==> config.mk <==
export PLATFORM = ihp-sg13g2
export DESIGN_NAME = code_tracker
export DESIGN_NICKNAME = d
export VERILOG_FILES = /design/src/rtl/code_tracker_pkg.sv /design/src/rtl/code_tracker_therm_decode.sv /design/src/rtl/code_tracker.sv
export SDC_FILE = /design/constraint.sdc
export NUM_CORES = 1
export LEC_CHECK = 0
export BUFFER_PORTS_ARGS = -buffer_cell sg13g2_buf_4
export CORE_AREA = 18 18 137 140
export DETAILED_ROUTE_END_ITERATION = 8
export DIE_AREA = 0 0 155 158
export GPL_ROUTABILITY_DRIVEN = 0
export PLACE_DENSITY = 0.63
export SETUP_SLACK_MARGIN = 0.02
export SLEW_MARGIN = 20
export SYNTH_ARGS = -nofsm -noshare
export SYNTH_HDL_FRONTEND = slang
export SYNTH_HIERARCHICAL = 1
export SYNTH_SLANG_ARGS = --single-unit
==> constraint.sdc <==
create_clock -name clk4 -period 2.3 [get_ports clk4]
set_input_delay 0.46 -clock clk4 [delete_from_list [all_inputs] [get_ports clk4]]
set_output_delay 0.46 -clock clk4 [all_outputs]
set_load 0.02 [all_outputs]
==> src/rtl/code_tracker_pkg.sv <==
// Shared widths, settle depth and FSM state type for the code tracker.
package code_tracker_pkg;
  localparam int CODE_W      = 10;
  localparam int THERM_W     = 16;
  localparam int SETTLE_SKIP = 2;

  typedef enum logic [1:0] {
    IDLE   = 2'd0,
    SETTLE = 2'd1,
    TRACK  = 2'd2
  } state_t;
endpackage

==> src/rtl/code_tracker_therm_decode.sv <==
// Coarse thermometer: bit k is set when k is below the 4-bit coarse code.
module therm_decode
  import code_tracker_pkg::*;
(
  input  logic [3:0]         coarse,
  output logic [THERM_W-1:0] therm
);
  generate
    for (genvar gi = 0; gi < THERM_W; gi++) begin : g_bit
      assign therm[gi] = (4'(gi) < coarse);
    end
  endgenerate
endmodule

==> src/rtl/code_tracker.sv <==
// Delay-code tracker: SAR load, filtered +/-1 stepping, lock detection.
// Optional freeze input enabled by defining CODE_TRACK_FREEZE_EN.
module code_tracker
  import code_tracker_pkg::*;
#(
  parameter int FILT_LEN = 4,
  parameter int LOCK_CNT = 8
) (
  input  logic              clk4,
  input  logic              rst,
  input  logic              load,
  input  logic [CODE_W-1:0] sar_code,
  input  logic              COMP,
  input  logic              comp_valid,
`ifdef CODE_TRACK_FREEZE_EN
  input  logic              freeze,
`endif
  output logic [CODE_W-1:0] Q,
  output logic [THERM_W-1:0] T,
  output logic [THERM_W-1:0] Tb,
  output logic              locked
);
  localparam logic signed [4:0] FILT_POS  = 5'(FILT_LEN);
  localparam logic signed [4:0] FILT_NEG  = -5'(FILT_LEN);
  localparam logic [7:0]        LOCK_MAX  = 8'(LOCK_CNT);
  localparam logic [1:0]        SKIP_LAST = 2'(SETTLE_SKIP - 1);

  state_t              state_reg;
  logic signed [4:0]   acc_reg;
  logic signed [4:0]   acc_next;
  logic [7:0]          lock_cnt_reg;
  logic [7:0]          lock_cnt_next;
  logic [1:0]          settle_cnt_reg;
  logic [CODE_W-1:0]   q_reg;
  logic [CODE_W-1:0]   q_next;
  logic [THERM_W-1:0]  t_reg;
  logic [THERM_W-1:0]  therm_next;
  logic                locked_reg;
  logic                frz;
  logic                sample;
  logic                hit_pos;
  logic                hit_neg;
  logic                step;

`ifdef CODE_TRACK_FREEZE_EN
  assign frz = freeze;
`else
  assign frz = 1'b0;
`endif

  assign sample        = (state_reg == TRACK) && comp_valid && !frz;
  assign acc_next      = COMP ? (acc_reg - 5'sd1) : (acc_reg + 5'sd1);
  assign hit_pos       = sample && (acc_next == FILT_POS);
  assign hit_neg       = sample && (acc_next == FILT_NEG);
  // A threshold hit against a rail is not a step.
  assign step          = !load && ((hit_pos && !(&q_reg)) || (hit_neg && (q_reg != '0)));
  assign lock_cnt_next = lock_cnt_reg + 8'd1;

  always_comb begin
    q_next = q_reg;
    if (load)
      q_next = sar_code;
    else if (hit_pos && !(&q_reg))
      q_next = q_reg + 10'd1;
    else if (hit_neg && (q_reg != '0))
      q_next = q_reg - 10'd1;
  end

  // T is registered from the next code so it moves together with Q.
  therm_decode u_therm (
    .coarse (q_next[CODE_W-1 -: 4]),
    .therm  (therm_next)
  );

  always_ff @(posedge clk4) begin
    if (rst) begin
      state_reg      <= IDLE;
      q_reg          <= '0;
      t_reg          <= '0;
      acc_reg        <= '0;
      lock_cnt_reg   <= '0;
      settle_cnt_reg <= '0;
      locked_reg     <= 1'b0;
    end else begin
      q_reg <= q_next;
      t_reg <= therm_next;
      if (load) begin
        state_reg      <= SETTLE;
        acc_reg        <= '0;
        lock_cnt_reg   <= '0;
        settle_cnt_reg <= '0;
        locked_reg     <= 1'b0;
      end else begin
        case (state_reg)
          IDLE: ;
          SETTLE: begin
            if (comp_valid) begin
              if (settle_cnt_reg == SKIP_LAST) begin
                state_reg      <= TRACK;
                settle_cnt_reg <= '0;
              end else begin
                settle_cnt_reg <= settle_cnt_reg + 2'd1;
              end
            end
          end
          TRACK: begin
            if (sample) begin
              if (step) begin
                state_reg      <= SETTLE;
                acc_reg        <= '0;
                lock_cnt_reg   <= '0;
                settle_cnt_reg <= '0;
                locked_reg     <= 1'b0;
              end else begin
                acc_reg <= (hit_pos || hit_neg) ? 5'sd0 : acc_next;
                if (lock_cnt_reg != LOCK_MAX) begin
                  lock_cnt_reg <= lock_cnt_next;
                  locked_reg   <= (lock_cnt_next >= LOCK_MAX);
                end
              end
            end
          end
          default: state_reg <= IDLE;
        endcase
      end
    end
  end

  assign Q      = q_reg;
  assign T      = t_reg;
  assign Tb     = ~t_reg;
  assign locked = locked_reg;
endmodule

* Word-level counts from Yosys, hierarchy flattened *
Cells that the tools add are included.

storage, ports and cells
  register bits = 44
  output and inout bits = 43

cells by class
  reductions and logical operators = 22
  bitwise logic cells = 2
  order comparisons = 16
  add/sub/neg operators = 6
  multiplexer cells = 21
  equality and inequality tests = 15

operators by type and width
  operator                 number
  $mux W10                 3
  $lt A4 B4 Y1 const A     7
  $lt A3 B4 Y1 const A     4
  $mux W2                  8
  $mux W8                  2
  $not A16 Y16             1
  $mux W5                  3
  $add A10 B1 Y10 const B  1
  $reduce_and A10 Y1       1
  $reduce_and A5 Y1        2
  $reduce_bool A10 Y1      1
  $sub A10 B1 Y10 const B  1
  $ne A3 B3 Y1 const B     3
  $add A8 B1 Y8 const B    1
  $ge A8 B4 Y1 const B     1
  $lt A1 B4 Y1 const A     2
  $lt A2 B4 Y1 const A     2
  $ne A2 B2 Y1 const B     4
  $ne A8 B4 Y1 const B     1
  $logic_and A1 B1 Y1      6
  $pmux W2 S3              1
  $add A5 B2 Y5 const B    1
  $eq A5 B3 Y1 const B     1
  $eq A5 B4 Y1 const B     1
  other kinds (18)         24

* Depth between registers and ports, before layout *
Gate-level depths: netlist of run 1.

  depth in word-level cells = 11
  depth in mapped cells = 12
  mapped depth without buffers = 10

* Cells and area by module *
Netlist of run 1, hierarchy kept.

modules (own cells, without submodules)
  module        times used  cells an instance  area each (µm²)  seq. area each (µm²)
  code_tracker  1           306                4617.3           2155.5
  therm_decode  1           27                 235.9            0.0

* Worst setup path before layout of run 1 *
OpenSTA, ideal clock, no wires.

  path kind = in2reg
  start = in COMP
  end = reg t_reg[13], in the netlist T[13]
  arrival time = 1863 ps
  library setup time = 120 ps
  path slack = 317 ps
  stages on the path = 10
  cells stage by stage = nor2b_1 -> a22oi_1 -> xnor2_1 -> and2_2 -> nand4_1 -> a221oi_1 -> nand2_2 -> inv_1 -> and2_1 -> nor2b_1

between the ends
  longest elaborated chain between the ends = 8

RTL lines
  element               RTL line                         RTL
  start, declared       code_tracker.sv:13               input logic COMP,
  $mux W5 (*)           code_tracker.sv:52               assign acc_next = COMP ? (acc_reg - 5'sd1) : (acc_reg + 5'sd1);
  $eq A5 B3 Y1          code_tracker.sv:54               assign hit_neg = sample && (acc_next == FILT_NEG);
  $logic_and A1 B1 Y1   code_tracker.sv:54
  $logic_and A1 B1 Y1   code_tracker.sv:65               else if (hit_neg && (q_reg != '0))
  $mux W10              code_tracker.sv:65
  $mux W10 (*)          code_tracker.sv:63               else if (hit_pos && !(&q_reg))
  $mux W10 (*)          code_tracker.sv:61               if (load)
  via q_next[8]         code_tracker.sv:35               logic [CODE_W-1:0] q_next;
  $lt A4 B4 Y1 (*)      code_tracker_therm_decode.sv:10  assign therm[gi] = (4'(gi) < coarse);
  via therm_next[13]    code_tracker.sv:37               logic [THERM_W-1:0] therm_next;
  end signal, assigned  code_tracker.sv:86               t_reg <= therm_next;
  end, declared         code_tracker.sv:36               logic [THERM_W-1:0] t_reg;

The timed path passes the listed nets; every way through them passes the cells marked *. The select of a mux whose other input is x is not followed.
A chain may end at the register's enable or synchronous reset.

* Worst setup path in the final report of run 1 *
  start = in comp_valid
  end = reg t_reg[10], in the netlist T[10]

between the ends
  longest elaborated chain between the ends = 7

RTL lines
  element                  RTL line                         RTL
  start, declared          code_tracker.sv:14               input logic comp_valid,
  $logic_and A1 B1 Y1 (*)  code_tracker.sv:51               assign sample = (state_reg == TRACK) && comp_valid && !frz;
  $logic_and A1 B1 Y1      code_tracker.sv:54
  $logic_and A1 B1 Y1      code_tracker.sv:65
  $mux W10                 code_tracker.sv:65
  $mux W10 (*)             code_tracker.sv:63
  $mux W10 (*)             code_tracker.sv:61
  via q_next[7]            code_tracker.sv:35
  $lt A4 B4 Y1 (*)         code_tracker_therm_decode.sv:10
  via therm_next[10]       code_tracker.sv:37

Marked as above.

==> flow_summary.toml, run 1 <==
[die]
ios = 58
placementRows = 32
fp.coreArea_um2 = 14300
die_height_um = 158
tapCellCount = 0
start_util = 0.338
dieArea_um2 = 24500
die_w_um = 155

[yosys]
yosysWarnings = 4
synth_cells = 333
synth_area_per_cell_um2 = 14.6
netlist_area_um2 = 4850
ys.flop_type = "dfrbpq_1"
yosysSeqAreaShare = 0.444
ys_types = 40
synth.ff_latch_count = 44

[worst_setup_path]
path_class = "primary input to register"
r2r_start = "acc_reg[0]$_SDFFE_PP0P_"
critPathMaxStageDelay_ns = 0.19
critPathArrivalTime_ns = 2.04
r2r-end = "T[6]$_SDFF_PP0_"
r2r_setup_slack_ns = 0.38
critPathBufInv = 2
start_kind = "primary input"
crit_fanout = 6
cp.required_ns = 2.41
slowest_stage = "or2_2"
rr_worst_depth = 11
cp-end-kind = "register"
critical-path-top-delay-family = "simple AND/OR/NAND/NOR gates"
crit_chain = "buf_4, nand3b_1, or2_2, nor2_1, nand4_1, o21ai_1, xnor2_1, o21ai_1, buf_1, a21oi_1, nor2b_1, nor2b_1"

[global_route]
grt_max_degree = 9
grt_use_total = 0.0559
grt_pass1_wl_mm = 15.4
grt_pass1_vias = 2488
antenna_found_initial = 0
grt-ovfl-total = 0

[layout]
largest_reg_flops = 16
area_growth_pct = 26.5
nets = 467
diodes = 0
layout-drive-gt1-share = 0.167
utilization = 0.428

[status]
outcome = "completed"

[cts]
clock_sinks = 44
cts_setup_buffers = 0
cts_tree = "built"
cts_buffer_depth = 2
h-tree-depth = 3
clockRootBuffer = "buf_4"
postCtsHoldBufs = 0
cts.clk_slew.worst_paths_ns = 0.05
clk_latency_ns = 0.24
cts_resized = 0
cts_made_buffers = 9

[timing]
relSlewSlack = 0.873
drv_fanout = 0
tns_ns = 0
final-hold-violation-count = 0
period_share = 0.839
fmax_mhz = 518
finalMaxSlewViolations = 0
setup_viol = 0
finalClockSkew_ns = 0.00969
worstMarginPinSlew_ns = 0.319
rsz0062_at_grt = "no"
min_period_ns = 1.93

[routing]
wire_per_inst_um = 21.0
totalWireLength_mm = 9.53
drt_iter0_markers = 179
drc = 0
viasPerCell = 5.33
ant_nets = 0
vias = 2420
drt_first_pass_iters = 4

[pwr]
irDropWorstVdd_uv = 2230
pwr_density_cell_nw_per_um2 = 263
p_leak_nw = 534

[worst_hold_path]
holdCritPathClass = "register to register"
whs_path_depth = 2
hp-start = "settle_cnt_reg[1]$_SDFFE_PP0P_"
min_to = "settle_cnt_reg[1]$_SDFFE_PP0P_"

[place]
port_buffers = 57
dp_hpwl_mm = 7.63

[run]
max_cap_violations = 0
[logic make-up (layout without fill, tap and decap cells)]
| kind of cell | Yosys count | in the layout | share of synthesized area |
|---|---|---|---|
| other | 2 | 45 | 0.00299 |
| AO/OA/AOI/OAI | 69 | 69 | 0.146 |
| buffers and inverters | 43 | 121 | 0.0662 |
| flip-flops | 44 | 44 | 0.444 |
| multiplexers | 2 | 2 | 0.00748 |
| AND/OR/NAND/NOR | 163 | 163 | 0.303 |
| XOR/XNOR | 10 | 10 | 0.0299 |
[cell usage after synthesis, types with 4 or more instances]
library cell,n,share of area
xnor2_1,8,0.024
nor3_1,14,0.026
nand4_1,6,0.013
a221oi_1,6,0.018
buf_1,9,0.013
or2_1,4,0.0075
a21oi_1,17,0.032
inv_1,30,0.034
dfrbpq_1,44,0.44
a22oi_1,10,0.022
o21ai_1,27,0.050
nor2_1,32,0.048
nand2_1,23,0.034
and2_1,13,0.024
a21o_1,8,0.021
nor2b_1,31,0.058
nand3_1,9,0.017
nand2b_1,11,0.021
[tightest hold or removal path: cells and delay by family, from the launching register on]
family,cells,cell delay (ns)
AND/OR/NAND/NOR,2,0.07
flip-flops,1,0.19
[per-layer routing]
| metal | wire, um | vias to the layer above | GRT usage |
|---|---|---|---|
| Metal1 | - | 1351 | - |
| Metal4 | 69 | 0 | 0 |
| Metal5 | 0 | - | 0 |
| Metal3 | 4150 | 19 | 0.0848 |
| Metal2 | 5310 | 1050 | 0.147 |
[metrics by stage]
stage               hold WS [ns]  worst slack [ns]  total power, mW  std cells  cell area, um2
floorplan                  0.260             0.317             1.21        376            5170
global placement           0.277             0.196             1.29        441            5990
detailed placement         0.280             0.145             1.30        441            5990
CTS                        0.294             0.363             1.63        454            6140
global route               0.308             0.133             1.69        454            6140
finish                     0.291             0.370             1.61        454            6140
[how the worst max path moves through the flow]
stage | startpoint | endpoint | slack [ns] | depth (start not counted)
3_3_place_gp | comp_valid | T[8]$_SDFF_PP0_ | 0.20 | 11
5_1_grt | acc_reg[0]$_SDFFE_PP0P_ | T[10]$_SDFF_PP0_ | 0.13 | 12
2_1_floorplan | COMP | T[13]$_SDFF_PP0_ | 0.32 | 10
6_report | comp_valid | T[10]$_SDFF_PP0_ | 0.37 | 12
4_1_cts | acc_reg[0]$_SDFFE_PP0P_ | T[10]$_SDFF_PP0_ | 0.36 | 12
3_5_place_dp | comp_valid | T[10]$_SDFF_PP0_ | 0.14 | 12
[area by class of cell]
type                       count  area [um2]
clock inverter                 4        21.8
clock buffer                   9         131
multi-input combinational    244        2360
fill                         925        8200
timing repair buffer          78         980
sequential                    44        2160
inverter                      30         163
tie                           45         327
[cells in the final DEF, fill, tap and decap left out, types with 10 or more instances in the layout]
master	Yosys	final
buf_4	1	66
dfrbpq_1	44	44
tiehi	1	44
inv_1	30	34
nor2_1	32	32
nor2b_1	31	31
o21ai_1	27	27
nand2_1	23	23
buf_1	9	21
a21oi_1	17	17
nor3_1	14	14
and2_1	13	13
nand2b_1	11	11
a22oi_1	10	10
[where the power goes]
part	internal [mW]	total, mW	switching [mW]
Sequential	1.06	1.08	0.0183
Combinational	0.0954	0.198	0.103
Clock	0.149	0.332	0.182
Total	1.31	1.61	0.303
(Power assumes the default switching activity.)
==> run 2: changes to the inputs <==
==> constraint.sdc (replaced) <==
create_clock -name clk4 -period 1.9 [get_ports clk4]
set_input_delay 0.38 -clock clk4 [delete_from_list [all_inputs] [get_ports clk4]]
set_output_delay 0.38 -clock clk4 [all_outputs]
set_load 0.02 [all_outputs]
==> run 2 against run 1 <==
  * Worst hold slack worse by 0.012 ns
  * Combinational power grew 25%
  * Sequential cell count did not move
  * Routed wire length grew 0.59%
  * Critical path depth is 1 lower
  * Sequential share of layout area is 0.60 points lower
  * Total power up 22%
==> flow_summary.toml, run 2 (synthesized netlist as in run 1, its figures left out) <==
[place]
dp.cells = 453
port_buffers = 57
placed_area_um2 = 6090
dp_hpwl_mm = 7.60

[pwr]
irDropWorstVdd_uv = 6650
switching_power_uw = 372
p_leak_nw = 533
p_int_mw = 1.59
pwr_density_cell_nw_per_um2 = 313
combPwrFrac = 0.126
switching_share = 0.190
power_mw = 1.96
seqPwrFrac = 0.668
clockPowerShare = 0.206

[timing]
worstMarginPinSlew_ns = 0.298
setup_viol = 0
finalMaxSlewViolations = 0
rsz0062_at_grt = "no"
finalClockSkew_ns = 0.00895
min_period_ns = 1.72
whs_ns = 0.279
relSlewSlack = 0.881
final-hold-violation-count = 0
fmax_mhz = 581
drv_fanout = 0
period_share = 0.905

[worst_setup_path]
critical-path-top-delay-family = "simple AND/OR/NAND/NOR gates"
cp-end-kind = "register"
slowest_stage = "dfrbpq_1"
crit_fanout = 8
cp_common_cell = "and2_1"
path_class = "register to register"
cp.required_ns = 2.01
start_kind = "register"
r2r_setup_slack_ns = 0.18
crit_chain = "and4_1, and2_1, and2_1, and4_1, nor2b_1, a221oi_1, buf_2, nand2_2, inv_1, and2_1, nor2b_1"
critPathBufInv = 2
critPathMaxStageDelay_ns = 0.26
critPathArrivalTime_ns = 1.83

[layout]
nets = 480
final_cells = 467
area_growth_pct = 29.0
fill_cells = 890
design_area_um2 = 6260
final_cell_mix = "66 x buf_4, 44 x tiehi, 41 x dfrbpq_1"
final_common_cell = "buf_4"
largest_reg_flops = 16
utilization = 0.437
diodes = 0
layout-drive-gt1-share = 0.191

[die]
ios = 58
die_height_um = 158
dieArea_um2 = 24500
die_w_um = 155
placementRows = 32
start_util = 0.338
fp.coreArea_um2 = 14300
tapCellCount = 0

[global_route]
grt_pass1_vias = 2580
grt_use_total = 0.0564
antenna_found_initial = 0
grt_pass1_wl_mm = 15.7
grt_max_degree = 9
grt-ovfl-total = 0

[routing]
dr_wl_metal4_um = 96
metal3_length_mm = 4.19
drc = 0
drt_first_pass_iters = 4
wire_per_inst_um = 20.5
totalWireLength_mm = 9.58
wl_metal2_mm = 5.29
ant_nets = 0
viasPerCell = 5.32
vias = 2484
drt_iter0_markers = 132

[cts]
clk_latency_ns = 0.24
h-tree-depth = 3
cts_made_buffers = 9
cts_buffer_depth = 2
postCtsHoldBufs = 0
cts_tree = "built"
cts.clk_slew.worst_paths_ns = 0.05
clockRootBuffer = "buf_4"
clock_sinks = 44

[run]
max_cap_violations = 0

[status]
outcome = "completed"

[worst_hold_path]
holdCritPathClass = "primary input to register"
[run 2: cell type report]
cell class	instances	area, um2	share of cell area
inverter	30	163	0.0261
timing repair buffer	91	1090	0.174
tie	45	327	0.0521
multi-input combinational	244	2370	0.379
sequential	44	2160	0.345
clock inverter	4	21.8	0.00348
clock buffer	9	131	0.0209
[run 2: path summary, 6_finish.rpt]
check | endpoint | depth (start not counted) | start
min reg2reg | settle_cnt_reg[1]$_SDFFE_PP0P_ | 2 | settle_cnt_reg[1]$_SDFFE_PP0P_
max | T[13]$_SDFF_PP0_ | 11 | Q[2]$_SDFFE_PP0P_
max reg2reg | T[13]$_SDFF_PP0_ | 11 | Q[2]$_SDFFE_PP0P_
min | Q[3]$_SDFFE_PP0P_ | 2 | rst
[run 2: metrics by stage]
step | worst slack [ns] | TNS, ns
after floorplan | 0.0183 | 0
after global placement | -0.0402 | -0.153
after detailed placement | -0.0407 | -0.142
after CTS | 0.0743 | 0
after global routing | 0.0249 | 0
final | 0.180 | 0
[run 2: per-layer routing]
layer,track usage,share of wire,up-vias
Metal1,-,-,1376
Metal2,0.143,0.55,1086
Metal3,0.0897,0.44,22
Metal4,0,0.010,0
Metal5,0,0,-
[run 2: repair_timing]
action | 4_1_cts | 5_1_grt
resized for setup | 0 | 6
endpoints found under the setup margin | 0 | 15
setup buffers | 0 | 1
[run 2: power groups by stage]
stage	logic, mW	registers, mW	clock network [mW]
final	0.248	1.31	0.404
after detailed placement	0.247	1.33	0
after global routing	0.273	1.31	0.464
after global placement	0.245	1.33	0
after CTS	0.248	1.31	0.426
after floorplan	0.121	1.34	0
==> run 3: changes to the inputs <==
--- a/config.mk
+++ b/config.mk
@@ -6,11 +6,14 @@
 export NUM_CORES = 1
 export LEC_CHECK = 0
 export BUFFER_PORTS_ARGS = -buffer_cell sg13g2_buf_4
+export CELL_PAD_IN_SITES_DETAIL_PLACEMENT = 2
+export CELL_PAD_IN_SITES_GLOBAL_PLACEMENT = 2
 export CORE_AREA = 18 18 137 140
 export DETAILED_ROUTE_END_ITERATION = 8
 export DIE_AREA = 0 0 155 158
 export GPL_ROUTABILITY_DRIVEN = 0
-export PLACE_DENSITY = 0.63
+export HOLD_SLACK_MARGIN = 0.03
+export PLACE_DENSITY_LB_ADDON = 0.1
 export SETUP_SLACK_MARGIN = 0.02
 export SLEW_MARGIN = 20
 export SYNTH_ARGS = -nofsm -noshare
==> run 3 against run 2 <==
  * Sequential power is essentially flat
  * Total power increased by 0.46%
  * Global-route usage up 1.0 points
  * Via count up 1.4%
  * Critical path depth increased by 1
  * Largest cell class unchanged
  * Largest power group unchanged
==> flow_summary.toml, run 3 (synthesized netlist as in run 1, its figures left out) <==
[worst_setup_path]
critical-path-top-delay-family = "simple AND/OR/NAND/NOR gates"
cp-end-kind = "register"
slowest_stage = "dfrbpq_1"
crit_chain = "and2_1, a22oi_1, xnor2_1, nand4_1, buf_2, o21ai_1, xnor2_1, o21ai_1, buf_2, nand3_1, nand2b_1, nor2b_1"
r2r_setup_slack_ns = 0.15
critPathArrivalTime_ns = 1.84
crit_fanout = 8
r2r-end = "T[6]$_SDFF_PP0_"
rr_worst_depth = 12
start_kind = "register"
critPathMaxStageDelay_ns = 0.26
cp.required_ns = 1.99
r2r_start = "acc_reg[2]$_SDFFE_PP0P_"
critPathBufInv = 2
path_class = "register to register"

[worst_hold_path]
holdCritPathClass = "primary input to register"
whs_path_depth = 2
min_to = "T[1]$_SDFF_PP0_"
hp-start = "rst"

[cts]
h-tree-depth = 3
clock_sinks = 44
clk_latency_ns = 0.23
cts.clk_slew.worst_paths_ns = 0.05
cts_buffer_depth = 2
cts_tree = "built"
cts_made_buffers = 9
clockRootBuffer = "buf_4"

[die]
ios = 58
fp.coreArea_um2 = 14300
placementRows = 32
die_w_um = 155
start_util = 0.338
die_height_um = 158
dieArea_um2 = 24500
tapCellCount = 0

[timing]
min_period_ns = 1.75
fmax_mhz = 571
rsz0062_at_grt = "yes"
setup_viol = 0
period_share = 0.921
relSlewSlack = 0.887
finalMaxSlewViolations = 0
final-hold-violation-count = 0
worstMarginPinSlew_ns = 0.284
finalClockSkew_ns = 0.00696
fin_ws_ns = 0.150
drv_fanout = 0

[place]
dp.cells = 460
dp_hpwl_mm = 9.26
port_buffers = 57
pre_cts_ws_ns = -0.104

[layout]
final_common_cell = "buf_4"
final_cell_mix = "66 x buf_4, 44 x tiehi, 40 x dfrbpq_1"
area_growth_pct = 30.6
fill_cells = 996
diodes = 0
utilization = 0.442
layout-drive-gt1-share = 0.192
largest_reg_flops = 16
nets = 488
final_cells = 475

[global_route]
grt_pass1_wl_mm = 18.2
grt_max_degree = 9
grt-ovfl-total = 0
grt_pass1_vias = 2762
antenna_found_initial = 0
grt_use_total = 0.0666

[routing]
viasPerCell = 5.30
ant_nets = 0
vias = 2518
drc = 0
drt_first_pass_iters = 4
totalWireLength_mm = 11.5
drt_iter0_markers = 106
wire_per_inst_um = 24.2

[status]
outcome = "completed"

[pwr]
pwr_density_cell_nw_per_um2 = 311
p_leak_nw = 513
irDropWorstVdd_uv = 4350

[run]
max_cap_violations = 0
run 3: changes by cell type in the layout (fill, tap and decap cells not counted):
cell / previous run / this run
and4_1: 3 / 2
and4_2: 1 / 2
buf_1: 27 / 34
buf_8: 0 / 1
dfrbpq_1: 41 / 40
dfrbpq_2: 3 / 4
nor2_1: 30 / 31
nor2_2: 3 / 2
run 3: worst max path at each step:
stage	endpoint	startpoint	cells past startpoint
CTS	T[6]$_SDFF_PP0_	Q[0]$_SDFFE_PP0P_	10
finish	T[6]$_SDFF_PP0_	acc_reg[2]$_SDFFE_PP0P_	12
global route	T[6]$_SDFF_PP0_	state_reg[1]$_SDFFE_PP0P_	12
floorplan	T[13]$_SDFF_PP0_	comp_valid	11
global placement	T[14]$_SDFF_PP0_	comp_valid	12
detailed placement	T[6]$_SDFF_PP0_	comp_valid	12
run 3: area by class of cell:
class                   instances  area (um2)  share of cell area
repair buffers                 99        1160               0.183
clock inverters                 4        21.8             0.00344
multi-input cells             244        2370               0.374
tie cells                      45         327              0.0515
clock buffers                   9         131              0.0206
flip-flops and latches         44        2160               0.341
inverters                      30         163              0.0258
run 3: report_power, final:
group,switching (mW),internal (mW)
sequential,0.0205,1.29
combinational,0.135,0.123
clock,0.223,0.181
run 3: worst reg2reg max path, stage by stage (launching register included):
cell and delay [ns]:
dfrbpq_1 0.26, and2_1 0.14, a22oi_1 0.09, xnor2_1 0.12, nand4_1 0.13, buf_2 0.13
o21ai_1 0.11, xnor2_1 0.10, o21ai_1 0.14, buf_2 0.15, nand3_1 0.09, nand2b_1 0.05
nor2b_1 0.11
run 3: per-layer routing:
| metal | routed length [um] | part of all wire | track usage |
|---|---|---|---|
| Metal3 | 4370 | 0.38 | 0.0930 |
| Metal4 | 71 | 0.0062 | 0 |
| Metal5 | 0 | 0 | 0 |
| Metal2 | 7050 | 0.61 | 0.186 |
run 3: per-stage QoR:
step / power [mW] / setup TNS, ns / cell area, um2 / hold slack (ns)
after floorplan: 1.46 / 0 / 5170 / 0.260
after global placement: 1.58 / -0.166 / 6140 / 0.273
after detailed placement: 1.58 / -0.606 / 6140 / 0.284
after CTS: 2.00 / 0 / 6290 / 0.277
after global routing: 2.07 / -0.0674 / 6340 / 0.270
final: 1.97 / 0 / 6340 / 0.294
run 3: timing repair:
action,4_1_cts,5_1_grt
hold buffers,0,0
setup buffers,0,2
gates resized for setup,0,6
setup endpoints to repair,0,14
